===== src/rtl/mvb_fifox_serializer_pkg.sv =====
// Shared constants, state type and mask helpers for the MVB-to-FIFOX serializer.
package mvb_fifox_pkg;

  localparam int unsigned ITEM_CNT_W = 32;
  localparam int unsigned MAX_ITEMS  = 64;

  typedef enum logic {
    ST_IDLE  = 1'b0,
    ST_DRAIN = 1'b1
  } state_t;

  // Lowest set index of mask; 0 when mask is empty.
  function automatic int unsigned first_one(input logic [MAX_ITEMS-1:0] mask);
    int unsigned r;
    r = 0;
    for (int i = MAX_ITEMS - 1; i >= 0; i--) begin
      if (mask[i]) r = unsigned'(i);
    end
    return r;
  endfunction

  // True when at most one bit of mask is set.
  function automatic logic one_hot_or_zero(input logic [MAX_ITEMS-1:0] mask);
    return (mask & (mask - MAX_ITEMS'(1))) == '0;
  endfunction

endpackage


===== src/rtl/mvb_fifox_serializer_if.sv =====
// MVB receive bus and single-item FIFOX write bus.
interface mvb_if #(
  parameter int unsigned ITEMS      = 4,
  parameter int unsigned ITEM_WIDTH = 32
);
  logic [ITEMS*ITEM_WIDTH-1:0] data;
  logic [ITEMS-1:0]            vld;
  logic                        src_rdy;
  logic                        dst_rdy;

  modport master (output data, vld, src_rdy, input dst_rdy);
  modport slave  (input data, vld, src_rdy, output dst_rdy);
endinterface

interface fifox_wr_if #(
  parameter int unsigned ITEM_WIDTH = 32
);
  logic [ITEM_WIDTH-1:0] data;
  logic                  wr;
  logic                  full;

  modport master (output data, wr, input full);
  modport slave  (input data, wr, output full);
endinterface


===== src/rtl/mvb_fifox_serializer_first_one.sv =====
// Priority encoder: index of the lowest set bit plus an any-set flag.
module mvb_first_one
  import mvb_fifox_pkg::*;
#(
  parameter int unsigned WIDTH = 4,
  localparam int unsigned IDX_W = (WIDTH > 1) ? $clog2(WIDTH) : 1
) (
  input  logic [WIDTH-1:0] mask,
  output logic [IDX_W-1:0] idx_c,
  output logic             any_c
);

  always_comb begin
    idx_c = IDX_W'(first_one(MAX_ITEMS'(mask)));
    any_c = |mask;
  end

endmodule


===== src/rtl/mvb_fifox_serializer.sv =====
// Holds one MVB word and writes its valid items into a FIFOX one per cycle,
// lowest index first, back-pressuring the MVB source while draining.
module mvb_fifox_serializer
  import mvb_fifox_pkg::*;
#(
  parameter int unsigned ITEMS      = 4,
  parameter int unsigned ITEM_WIDTH = 32
) (
  input  logic                  clk,
  input  logic                  reset,
  mvb_if.slave                  rx,
  fifox_wr_if.master            fx,
  output logic [ITEM_CNT_W-1:0] item_cnt
);

  localparam int unsigned IDX_W = (ITEMS > 1) ? $clog2(ITEMS) : 1;

  logic [ITEMS-1:0][ITEM_WIDTH-1:0] hold_q, hold_d;
  logic [ITEMS-1:0]                 pend_q, pend_d;
  logic [ITEM_CNT_W-1:0]            cnt_d;
  logic [IDX_W-1:0]                 sel_c;
  logic                             any_c;
  logic                             wr_c;
  logic                             rdy_c;
  state_t                           state_c;

  mvb_first_one #(.WIDTH(ITEMS)) u_sel (
    .mask  (pend_q),
    .idx_c (sel_c),
    .any_c (any_c)
  );

  // The pending mask is the state register; the state is just its emptiness.
  assign state_c = any_c ? ST_DRAIN : ST_IDLE;

  always_ff @(posedge clk or negedge reset) begin
    if (!reset) begin
      hold_q   <= '0;
      pend_q   <= '0;
      item_cnt <= '0;
    end else begin
      hold_q   <= hold_d;
      pend_q   <= pend_d;
      item_cnt <= cnt_d;
    end
  end

  // Write the selected item, clear its bit, and load a new word when ready;
  // a load in the same cycle as the last write overrides the cleared mask.
  always_comb begin
    hold_d = hold_q;
    pend_d = pend_q;
    cnt_d  = item_cnt;
    wr_c   = 1'b0;
    rdy_c  = 1'b0;

    case (state_c)
      ST_IDLE: begin
        rdy_c = reset;
      end
      ST_DRAIN: begin
        wr_c  = ~fx.full;
        rdy_c = reset & one_hot_or_zero(MAX_ITEMS'(pend_q)) & ~fx.full;
      end
    endcase

    if (wr_c) begin
      pend_d[sel_c] = 1'b0;
      cnt_d         = item_cnt + ITEM_CNT_W'(1);
    end

    if (rdy_c && rx.src_rdy) begin
      hold_d = rx.data;
      pend_d = rx.vld;
    end
  end

  assign fx.wr      = wr_c;
  assign fx.data    = hold_q[sel_c];
  assign rx.dst_rdy = rdy_c;

endmodule


===== src/flat_wrapper.sv =====
// flat-port wrapper written by rule: the top's interface ports become plain ports
module mvb_fifox_serializer_flat import mvb_fifox_pkg::*;
#(
  parameter int unsigned ITEMS      = 4,
  parameter int unsigned ITEM_WIDTH = 32
)
  (clk, reset, item_cnt, rx_data, rx_vld, rx_src_rdy, rx_dst_rdy, fx_data, fx_wr, fx_full);
  mvb_if #(.ITEMS(ITEMS), .ITEM_WIDTH(ITEM_WIDTH)) rx_i ();
  fifox_wr_if #(.ITEM_WIDTH(ITEM_WIDTH)) fx_i ();
  input  logic clk;
  input  logic reset;
  output logic [ITEM_CNT_W-1:0] item_cnt;
  input wire logic [$bits(rx_i.data)-1:0] rx_data;
  input wire logic [$bits(rx_i.vld)-1:0] rx_vld;
  input wire logic [$bits(rx_i.src_rdy)-1:0] rx_src_rdy;
  output wire logic [$bits(rx_i.dst_rdy)-1:0] rx_dst_rdy;
  output wire logic [$bits(fx_i.data)-1:0] fx_data;
  output wire logic [$bits(fx_i.wr)-1:0] fx_wr;
  input wire logic [$bits(fx_i.full)-1:0] fx_full;
  assign rx_i.data = rx_data;
  assign rx_i.vld = rx_vld;
  assign rx_i.src_rdy = rx_src_rdy;
  assign rx_dst_rdy = rx_i.dst_rdy;
  assign fx_data = fx_i.data;
  assign fx_wr = fx_i.wr;
  assign fx_i.full = fx_full;
  mvb_fifox_serializer #(.ITEMS(ITEMS), .ITEM_WIDTH(ITEM_WIDTH)) u_core (.clk(clk), .reset(reset), .rx(rx_i), .fx(fx_i), .item_cnt(item_cnt));
endmodule

===== config.mk =====
export PLATFORM = asap7
export DESIGN_NAME = mvb_fifox_serializer_flat
export DESIGN_NICKNAME = d
export VERILOG_FILES = /design/src/rtl/mvb_fifox_serializer_pkg.sv /design/src/rtl/mvb_fifox_serializer_if.sv /design/src/rtl/mvb_fifox_serializer_first_one.sv /design/src/rtl/mvb_fifox_serializer.sv /design/src/flat_wrapper.sv
export SDC_FILE = /design/constraint.sdc
export NUM_CORES = 1
export LEC_CHECK = 0
export ABC_AREA = 1
export BUFFER_PORTS_ARGS = -buffer_cell BUFx2_ASAP7_75t_R
export CAP_MARGIN = 0
export CORE_ASPECT_RATIO = 0.8
export CORE_UTILIZATION = 55
export CORNER = WC
export DETAILED_ROUTE_END_ITERATION = 8
export GPL_ROUTABILITY_DRIVEN = 0
export PLACE_DENSITY = 0.79
export SYNTH_ARGS = -nofsm -noshare
export SYNTH_HDL_FRONTEND = slang
export SYNTH_SLANG_ARGS = --single-unit

===== constraint.sdc =====
# times in ps, capacitances in fF
create_clock -name clk -period 1060 [get_ports clk]
set_clock_uncertainty 10 [all_clocks]
set_input_delay 159 -clock clk [delete_from_list [all_inputs] [get_ports clk]]
set_output_delay 159 -clock clk [all_outputs]
set_load 2 [all_outputs]

==> out/results.txt, run 1 <==
PD cells -> 4880 mW/mm^2
Layout Utilization -> 0.682
relative slew slack -> 0.187
crit path cell chain -> NAND2x1 -> BUFx2 -> NOR2x1 -> AOI21x1 -> OAI22x1 -> BUFx2
Initial DRC Count -> 274
routed wire length per instance -> 2.05 um
Main synth FF type -> DFFASRHQNx1
asr flop ratio synth -> 1.00
area of the multi-input gates -> 55.5 um^2
commonest non-fill, non-tap cells in the layout -> BUFx2 (206), NOR2x1 (194), DFFASRHQNx1 (164), TIEHIx1 (164), AO21x1 (161)
TritonCTS clock tree -> built
diode count -> 0
critical path arrival -> 722 ps
Routed WL -> 2700 um
XOR/XNOR share of the synthesized area -> 0.0243
global-route wire length before repair -> 4220 um
M3 wire length -> 1190 um
layout cell share with drive strength beyond 1 -> 0.242
Netlist cell types -> 24
sum of routed wire segments on M2 -> 1000 um
Layout area overhead -> 21.3%
CP bufs+invs -> 2
H-tree depth -> 4
synth warn -> 1
crit-path max FO -> 19
post-synthesis adder-cell area fraction -> 0
CTS Sinks -> 164
Total Power -> 0.743 mW
residual DRC count -> 0
Die X-Extent -> 18.9 um
port buffer count -> 201
Largest stage delay, worst path -> 172 ps
PostCTS Resize Cnt -> 0
Crit. End Element -> primary output
total gr overflow -> 0
Syn Inst Count -> 860
sequential fraction of the synthesis area -> 0.496
Detail Route M4 WL -> 389 um
complex-gate fraction of the synthesized area -> 0.203
Netlist Area Pre-Place -> 125 um^2
Setup violations, final -> 0
area of the die -> 293 um^2
Filler cells -> 1,208
Leak -> 1400 nW
main combinational cell family by area after synthesis -> simple AND/OR/NAND/NOR gates
Avg Cell Area, Syn -> 0.146 um^2
Max Cap Viol -> 0
Post-CTS Setup Inserts -> 0
Hold Vio Cnt, Final -> 0
Worst-Margin Slew -> 260 ps
largest net degree at the start of global routing -> 75
die height -> 15.5 um
drt first pass iters -> 5
nature of the critical path startpoint -> flop
Core Region -> 223 um^2
Slew Limit Fails -> 0
max frequency -> 1120 MHz
Clock Tree Buf Depth -> 2
Num CTS Buffers -> 17
Setup TNS -> 0 ps
initial core utilization -> 0.562
Via-to-Cell Ratio -> 6.78
slowest cell on the critical path -> DFFASRHQNx1
row count -> 49
commonest non-fill, non-tap cell in the layout -> BUFx2
Sequential Area -> 62.2 um^2
simple-gate portion of the synthesized area -> 0.215
Worst-Skew Late Latency -> 125 ps
Hold Path Class -> input port to async pin
Max VDD drop -> 1.79 mV
status -> complete, no violations
RSZ-0062 raised after global routing -> no
WP data required -> 891 ps
Reg clk slew, reported paths -> 25 ps
All-Layer GR Usage -> 0.112
min Tclk post-route -> 891 ps
DR vias -> 8,908
vias in the first global route -> 8,214
share of the clock period used by the worst path -> 0.841
Crit path top cell by count -> BUFx2
delay-heaviest family, CP -> simple AND/OR/NAND/NOR gates
Antenna Nets Post-Route -> 0
Yosys reg bits -> 164
Nets -> 1,339
hold_buf cts -> 0
post-DP HPWL -> 1980 um
Setup CP Type -> flop to primary output
Root Buffer -> BUFx4
Ports -> 202
cell families (layout without fill, tap and decap cells):
logic type	Yosys count	after routing
buffers and inverters	133	325
other	1	164
AO/OA/AOI/OAI	251	251
XOR/XNOR	19	19
AND/OR/NAND/NOR	292	292
flip-flops	164	164
registers in the layout, summed over array words and instances, names as in the netlist:
name and cells:
u_core.pend_q 4, u_core.hold_q 128, u_core.item_cnt 32
layer usage:
layer  share of wire  track usage
M5             0.043       0.0346
M6                 0            0
M4              0.14       0.0473
M3              0.44        0.198
M2              0.37        0.279
M7                 0            0
metrics by stage:
step | cell area (um^2) | std cells | worst slack, ps | hold slack (ps)
2_1_floorplan | 133 | 1023 | 481 | 78.3
3_3_place_gp | 147 | 1282 | 318 | 82.2
3_5_place_dp | 147 | 1282 | 305 | 83.8
6_report | 152 | 1313 | 169 | 21.3
4_1_cts | 152 | 1313 | 174 | 21.9
5_1_grt | 152 | 1313 | 139 | 17.0
layout make-up:
type / instances / share of cell area
sequential: 164 / 0.409
tap: 98 / 0.0188
timing repair buffer: 214 / 0.105
multi-input combinational: 562 / 0.365
clock buffer: 21 / 0.0254
tie: 164 / 0.0472
inverter: 80 / 0.0234
clock inverter: 10 / 0.00614
Yosys cell counts (2+ instances only):
master / n / area, um^2
NOR2x1: 194 / 17.0
DFFASRHQNx1: 164 / 62.2
AO21x1: 161 / 14.1
INVx1: 79 / 3.46
AOI21x1: 45 / 5.25
AND3x1: 44 / 3.85
BUFx2: 43 / 3.13
OAI22x1: 32 / 4.67
NAND2x1: 19 / 1.66
XOR2x2: 19 / 3.05
AND2x2: 14 / 1.22
OAI21x1: 11 / 1.28
NOR2x2: 9 / 1.31
BUFx3: 8 / 0.700
NAND3x1: 5 / 0.802
NOR3x1: 3 / 0.481
NAND2x2: 2 / 0.292
OA21x2: 2 / 0.204
final timing paths:
| path | from | endpoint | slack, ps | depth (start not counted) |
|---|---|---|---|---|
| hold reg to reg | u_core.item_cnt[6]$_DFFE_PN0P_ | u_core.item_cnt[6]$_DFFE_PN0P_ | 83 | 1 |
| setup reg to reg | u_core.pend_q[0]$_DFFE_PN0P_ | u_core.hold_q[123]$_DFFE_PN0P_ | 351 | 7 |
| max in group asynchronous | reset | u_core.pend_q[0]$_DFFE_PN0P_ | 669 | 3 |
| min in group clk | rx_data[69] | u_core.hold_q[69]$_DFFE_PN0P_ | 52 | 2 |
| hold / removal | reset | u_core.item_cnt[4]$_DFFE_PN0P_ | 21 | 1 |
| setup / recovery | u_core.pend_q[0]$_DFFE_PN0P_ | fx_data[18] | 169 | 6 |
power by group:
group,total [mW],internal [mW],leakage [nW],switching (mW)
registers,0.271,0.222,381,0.0491
clock network,0.118,0.0624,93.6,0.0556
logic,0.354,0.163,924,0.190
worst reg2reg max path, stage by stage (launching register included):
cell         delay [ps]
DFFASRHQNx1         177
NOR2x1               74
NOR2x1               28
OAI21x1              31
NOR2x2              117
BUFx5               146
NOR2x1               75
AO21x1               41
Note: power is estimated with default switching activity, not from simulation.
==> run 2: changes to the inputs <==
--- a/config.mk
+++ b/config.mk
@@ -9,11 +9,11 @@
 export BUFFER_PORTS_ARGS = -buffer_cell BUFx2_ASAP7_75t_R
 export CAP_MARGIN = 0
 export CORE_ASPECT_RATIO = 0.8
-export CORE_UTILIZATION = 55
+export CORE_UTILIZATION = 51
 export CORNER = WC
 export DETAILED_ROUTE_END_ITERATION = 8
 export GPL_ROUTABILITY_DRIVEN = 0
-export PLACE_DENSITY = 0.79
+export PLACE_DENSITY = 0.77
 export SYNTH_ARGS = -nofsm -noshare
 export SYNTH_HDL_FRONTEND = slang
 export SYNTH_SLANG_ARGS = --single-unit
==> constraint.sdc (replaced) <==
# times in ps, capacitances in fF
create_clock -name clk -period 775 [get_ports clk]
set_clock_uncertainty 10 [all_clocks]
set_input_delay 116.25 -clock clk [delete_from_list [all_inputs] [get_ports clk]]
set_output_delay 116.25 -clock clk [all_outputs]
set_load 2 [all_outputs]
==> out/results.txt, run 2 (synthesis results as in run 1) <==
CTS Sinks -> 164 (unchanged)
status -> complete, no violations (unchanged)
share of the clock period used by the worst path -> 0.966
Ports -> 202 (unchanged)
Total Power -> 1.03 mW (was 0.743 mW)
Biggest register -> u_core.hold_q (unchanged)
largest net degree at the start of global routing -> 92 (was 75)
Post-CTS Setup Inserts -> 0 (unchanged)
diode count -> 0 (unchanged)
routed wire length per instance -> 2.08 um (was 2.05 um)
Setup violations, final -> 0 (unchanged)
min Tclk post-route -> 749 ps
Worst-Margin Slew -> 242 ps (was 260 ps)
flop2flop setup slack -> 189 ps (was 351 ps)
Reg clk slew, reported paths -> 27 ps (was 25 ps)
row count -> 51 (was 49)
Max Cap Viol -> 0 (unchanged)
max frequency -> 1340 MHz
commonest non-fill, non-tap cells in the layout -> BUFx2 (207), NOR2x1 (194), DFFASRHQNx1 (164), TIEHIx1 (164), AO21x1 (161) (was BUFx2 (206), NOR2x1 (194), DFFASRHQNx1 (164), TIEHIx1 (164), AO21x1 (161))
DR vias -> 8,986 (was 8,908)
Detail Route M4 WL -> 327 um (was 389 um)
Nets -> 1,340 (was 1,339)
Core Region -> 241 um^2 (was 223 um^2)
relative slew slack -> 0.243 (was 0.187)
drt first pass iters -> 3 (was 5)
Non-Filler Instances -> 1,318 (was 1,313)
WP data required -> 649 ps (was 891 ps)
sum of routed wire segments on M2 -> 1050 um (was 1000 um)
Via-to-Cell Ratio -> 6.82 (was 6.78)
total gr overflow -> 0 (unchanged)
area of the die -> 313 um^2 (was 293 um^2)
Antenna Nets Post-Route -> 0 (unchanged)
Hold Path Class -> input port to flop (was input port to async pin)
Leak -> 1410 nW (was 1400 nW)
commonest non-fill, non-tap cell in the layout -> BUFx2 (unchanged)
H-tree depth -> 4 (unchanged)
Critical R2R Capture -> u_core.hold_q[54]$_DFFE_PN0P_ (was u_core.hold_q[123]$_DFFE_PN0P_)
max FFs per register -> 128 (unchanged)
nature of the critical path startpoint -> flop (unchanged)
RSZ-0062 raised after global routing -> no (unchanged)
Layout area overhead -> 22.4% (was 21.3%)
TritonCTS clock tree -> built (unchanged)
Setup TNS -> 0 ps (unchanged)
Fin Hold WS -> 9.34 ps (was 21.3 ps)
Root Buffer -> BUFx4 (unchanged)
worst r2r src -> u_core.pend_q[0]$_DFFE_PN0P_ (unchanged)
Filler cells -> 1,292 (was 1,208)
critical path arrival -> 623 ps (was 722 ps)
post-route worst setup slack -> 26.1 ps (was 169 ps)
crit-path max FO -> 63 (was 19)
R2R depth -> 8 (was 7)
Die X-Extent -> 19.5 um (was 18.9 um)
layout cell share with drive strength beyond 1 -> 0.243 (was 0.242)
Max VDD drop -> 1.92 mV (was 1.79 mV)
residual DRC count -> 0 (unchanged)
Largest regs -> u_core.hold_q: 128 flops, u_core.item_cnt: 32 flops, u_core.pend_q: 4 flops (unchanged)
Routed WL -> 2740 um (was 2700 um)
M3 wire length -> 1250 um (was 1190 um)
Setup CP Type -> flop to primary output (unchanged)
die height -> 16.0 um (was 15.5 um)
Worst Hold Launch -> rx_data[39]
Worst Hold End -> u_core.hold_q[39]$_DFFE_PN0P_
port buffer count -> 201 (unchanged)
Hold Vio Cnt, Final -> 0 (unchanged)
initial core utilization -> 0.520 (was 0.562)
Slew Limit Fails -> 0 (unchanged)
Clock Tree Buf Depth -> 2 (unchanged)
Crit. End Element -> primary output (unchanged)
DP Cell Count -> 1,286 (was 1,282)
hold depth -> 2
global-route wire length before repair -> 4310 um (was 4220 um)
post-DP HPWL -> 1980 um (about the same)
Worst-Skew Late Latency -> 126 ps (was 125 ps)
Setup WS pre-CTS -> 156 ps (was 305 ps)
Num CTS Buffers -> 17 (unchanged)
vias in the first global route -> 8,348 (was 8,214)
PD cells -> 6700 mW/mm^2 (was 4880 mW/mm^2)
Initial DRC Count -> 296 (was 274)
All-Layer GR Usage -> 0.107 (was 0.112)
==> run 2: area by class of cell <==
| cell class | instances | area [um^2] | area share |
|---|---|---|---|
| Multi-Input combinational cell | 562 | 55.5 | 0.362 |
| Timing Repair Buffer | 215 | 16.1 | 0.105 |
| Sequential cell | 164 | 62.2 | 0.405 |
| Clock buffer | 19 | 3.75 | 0.0244 |
| Tap cell | 102 | 2.97 | 0.0194 |
| Tie cell | 164 | 7.17 | 0.0467 |
| Inverter | 80 | 3.56 | 0.0232 |
| Clock inverter | 12 | 2.26 | 0.0147 |
==> run 2: critical path, stage by stage (launching register included) <==
cell and delay (ps):
DFFASRHQNx1 108, INVx1 44, OAI21x1 27, NAND2x1 29
BUFx5 100, NOR2x1 51, AOI21x1 31, OAI22x1 25
BUFx2 45
==> run 2: worst max path at each step <==
stage	endpoint	start	cells after the start	slack, ps
3_5_place_dp	fx_data[17]	u_core.pend_q[2]$_DFFE_PN0P_	8	156
6_report	fx_data[29]	u_core.pend_q[2]$_DFFE_PN0P_	8	26
2_1_floorplan	fx_data[15]	u_core.pend_q[2]$_DFFE_PN0P_	8	239
3_3_place_gp	fx_data[17]	u_core.pend_q[2]$_DFFE_PN0P_	8	167
4_1_cts	fx_data[17]	u_core.pend_q[2]$_DFFE_PN0P_	8	18
5_1_grt	fx_data[29]	u_core.pend_q[2]$_DFFE_PN0P_	8	0.4
==> run 2: power by group <==
group	internal, mW	switching [mW]
combinational	0.223	0.265
clock	0.0882	0.0838
sequential	0.303	0.0644
total	0.614	0.413
==> run 2: per-stage QoR <==
step                      instance area [um^2]   util
final                                      153  0.637
after global routing                       153  0.637
after CTS                                  153  0.637
after detailed placement                   147  0.612
after global placement                     147  0.612
after floorplan                            133      -
==> run 2: layer usage <==
metal  track usage  part of all wire
M2           0.262              0.38
M3           0.198              0.46
M4          0.0375              0.12
M5          0.0318             0.042
M6               0                 0
M7               0                 0
==> run 2: timing repair <==
| action | 4_1_cts | 5_1_grt |
|---|---|---|
| resized for setup | 0 | 1 |
| setup endpoints to repair | 0 | 9 |
| endpoints found under the hold margin | 16 | 0 |
| hold buffers | 1 | 0 |
==> run 3: changes to the inputs <==
--- a/config.mk
+++ b/config.mk
@@ -13,6 +13,7 @@
 export CORNER = WC
 export DETAILED_ROUTE_END_ITERATION = 8
 export GPL_ROUTABILITY_DRIVEN = 0
+export GPL_TIMING_DRIVEN = 0
 export PLACE_DENSITY = 0.77
 export SYNTH_ARGS = -nofsm -noshare
 export SYNTH_HDL_FRONTEND = slang
==> out/results.txt, run 3 (synthesis results as in run 1) <==
DR vias -> 9,215 (was 8,986)
Largest regs -> u_core.hold_q: 128 flops, u_core.item_cnt: 32 flops, u_core.pend_q: 4 flops (unchanged)
post-DP HPWL -> 2200 um (was 1980 um)
Worst-Skew Late Latency -> 127 ps (was 126 ps)
crit path cell chain -> INVx1 -> OAI21x1 -> NAND2x2 -> BUFx3 -> BUFx3 -> NOR2x1 -> AOI21x1 -> OAI22x1 -> BUFx2 (was INVx1 -> OAI21x1 -> NAND2x1 -> BUFx5 -> NOR2x1 -> AOI21x1 -> OAI22x1 -> BUFx2)
Layout area overhead -> 24.9% (was 22.4%)
Critical R2R Capture -> u_core.hold_q[43]$_DFFE_PN0P_ (was u_core.hold_q[54]$_DFFE_PN0P_)
nature of the critical path startpoint -> flop (unchanged)
Crit. End Element -> primary output (unchanged)
Initial DRC Count -> 207 (was 296)
GR Util M3 -> 0.199 (was 0.198)
Post-CTS Setup Inserts -> 0 (unchanged)
commonest non-fill, non-tap cells in the layout -> BUFx2 (249), NOR2x1 (194), DFFASRHQNx1 (164), TIEHIx1 (164), AO21x1 (161) (was BUFx2 (207), NOR2x1 (194), DFFASRHQNx1 (164), TIEHIx1 (164), AO21x1 (161))
Reg clk slew, reported paths -> 27 ps (about the same)
initial core utilization -> 0.520 (unchanged)
slowest cell on the critical path -> DFFASRHQNx1 (unchanged)
flop2flop setup slack -> 250 ps (was 189 ps)
Worst Hold Launch -> rx_data[100] (was rx_data[39])
global-route wire length before repair -> 4490 um (was 4310 um)
total gr overflow -> 0 (unchanged)
Crit. Startpoint -> u_core.pend_q[2]$_DFFE_PN0P_ (unchanged)
H-tree depth -> 4 (unchanged)
Leak -> 1480 nW (was 1410 nW)
All-Layer GR Usage -> 0.114 (was 0.107)
R2R depth -> 8 (unchanged)
drt first pass iters -> 4 (was 3)
M4 Use GR -> 0.0397 (was 0.0375)
Setup CP Type -> flop to primary output (unchanged)
relative slew slack -> 0.442 (was 0.243)
crit-path max FO -> 10 (was 63)
row count -> 51 (unchanged)
Non-Filler Instances -> 1,365 (was 1,318)
hold depth -> 2 (unchanged)
Ports -> 202 (unchanged)
Die X-Extent -> 19.5 um (unchanged)
commonest non-fill, non-tap cell in the layout -> BUFx2 (unchanged)
Hold Path Class -> input port to flop (unchanged)
max FFs per register -> 128 (unchanged)
Root Buffer -> BUFx4 (unchanged)
port buffer count -> 201 (unchanged)
Total Power -> 1.05 mW (was 1.03 mW)
worst r2r src -> u_core.pend_q[3]$_DFFE_PN0P_ (was u_core.pend_q[0]$_DFFE_PN0P_)
Biggest register -> u_core.hold_q (unchanged)
Via-to-Cell Ratio -> 6.75 (was 6.82)
Max Cap Viol -> 0 (unchanged)
Setup violations, final -> 0 (unchanged)
routed wire length per instance -> 2.13 um (was 2.08 um)
Routed WL -> 2910 um (was 2740 um)
Max VDD drop -> 2.07 mV (was 1.92 mV)
WP data required -> 649 ps (about the same)
largest net degree at the start of global routing -> 72 (was 92)
Fin Hold WS -> 8.01 ps (was 9.34 ps)
max frequency -> 1340 MHz (about the same)
layout cell share with drive strength beyond 1 -> 0.271 (was 0.243)
CTS Sinks -> 164 (unchanged)
Core Region -> 241 um^2 (unchanged)
share of the clock period used by the worst path -> 0.960 (was 0.966)
diode count -> 0 (unchanged)
M2 Use GR -> 0.287 (was 0.262)
Hold Vio Cnt, Final -> 0 (unchanged)
Clock Tree Buf Depth -> 2 (unchanged)
critical path arrival -> 618 ps (was 623 ps)
DP Cell Count -> 1,328 (was 1,286)
Num CTS Buffers -> 17 (unchanged)
Nets -> 1,386 (was 1,340)
GR peak layer -> M2 (unchanged)
residual DRC count -> 0 (unchanged)
RSZ-0062 raised after global routing -> no (unchanged)
area of the die -> 313 um^2 (unchanged)
Antenna Nets Post-Route -> 0 (unchanged)
vias in the first global route -> 8,534 (was 8,348)
Slew Limit Fails -> 0 (unchanged)
Largest stage delay, worst path -> 107 ps (was 108 ps)
Worst-Margin Slew -> 179 ps (was 242 ps)
Crit path top cell by count -> BUFx3
PD cells -> 6690 mW/mm^2 (was 6700 mW/mm^2)
min Tclk post-route -> 744 ps (was 749 ps)
die height -> 16.0 um (unchanged)
Worst Hold End -> u_core.hold_q[100]$_DFFE_PN0P_ (was u_core.hold_q[39]$_DFFE_PN0P_)
status -> complete, no violations (unchanged)
TritonCTS clock tree -> built (unchanged)
-- run 3: cell count changes in the layout (fill, tap and decap cells not counted), sizes merged --
| cell | change |
|---|---|
| INV | +2 |
| CKINVDC | -4 |
| BUF | +49 |
-- run 3: layer usage --
metal | up-vias | wire (um) | share of wire
M1 | 3410 | - | -
M7 | - | 0 | 0
M6 | 0 | 0 | 0
M3 | 712 | 1260 | 0.43
M5 | 0 | 148 | 0.051
M4 | 128 | 400 | 0.14
M2 | 4965 | 1100 | 0.38
-- run 3: stage by stage --
| step | TNS (ps) | utilization | worst slack [ps] | cell area, um^2 |
|---|---|---|---|---|
| floorplan | 0 | - | 239 | 133 |
| global placement | -37814 | 0.623 | -289 | 150 |
| detailed placement | 0 | 0.627 | 133 | 151 |
| CTS | 0 | 0.648 | 12.3 | 156 |
| global route | 0 | 0.650 | 0.150 | 157 |
| finish | 0 | 0.650 | 30.6 | 157 |
-- run 3: critical path: cells and delay by family (launching register included) --
kind	cells	cell delay [ps]
compound gates	3	100
buf+inv	4	201
flops	1	107
simple gates	2	78
-- run 3: worst max path at each step --
stage          cells past startpoint                        endpoint  slack (ps)
6_report                           9                     fx_data[15]          31
5_1_grt                            8                     fx_data[11]         0.2
4_1_cts                            9                     fx_data[15]          12
3_5_place_dp                       9                     fx_data[15]         133
3_3_place_gp                       8  u_core.hold_q[118]$_DFFE_PN0P_        -289
2_1_floorplan                      8                     fx_data[15]         239
-- run 3: cell type report --
cell class	instances	area [um^2]
inverters	80	3.54
multi-input cells	562	55.6
well taps	102	2.97
clock inverters	10	0.860
clock buffers	22	4.13
plain buffers	53	4.11
fillers	1344	84.4
repair buffers	208	16.0
flip-flops and latches	164	62.2
tie cells	164	7.17
-- run 3: power breakdown --
group          internal [mW]  switching [mW]  leakage, nW  total (mW)
combinational          0.234           0.279         1000       0.514
sequential             0.303          0.0616          381       0.365
clock                 0.0907          0.0770         97.9       0.168
total                  0.628           0.417         1480        1.05
-- run 3: what timing repair did --
item / CTS / global route
endpoints found under the hold margin: 25 / 13
resized for setup: 1 / 1
hold buffers: 1 / 4
setup endpoints to repair: 7 / 23
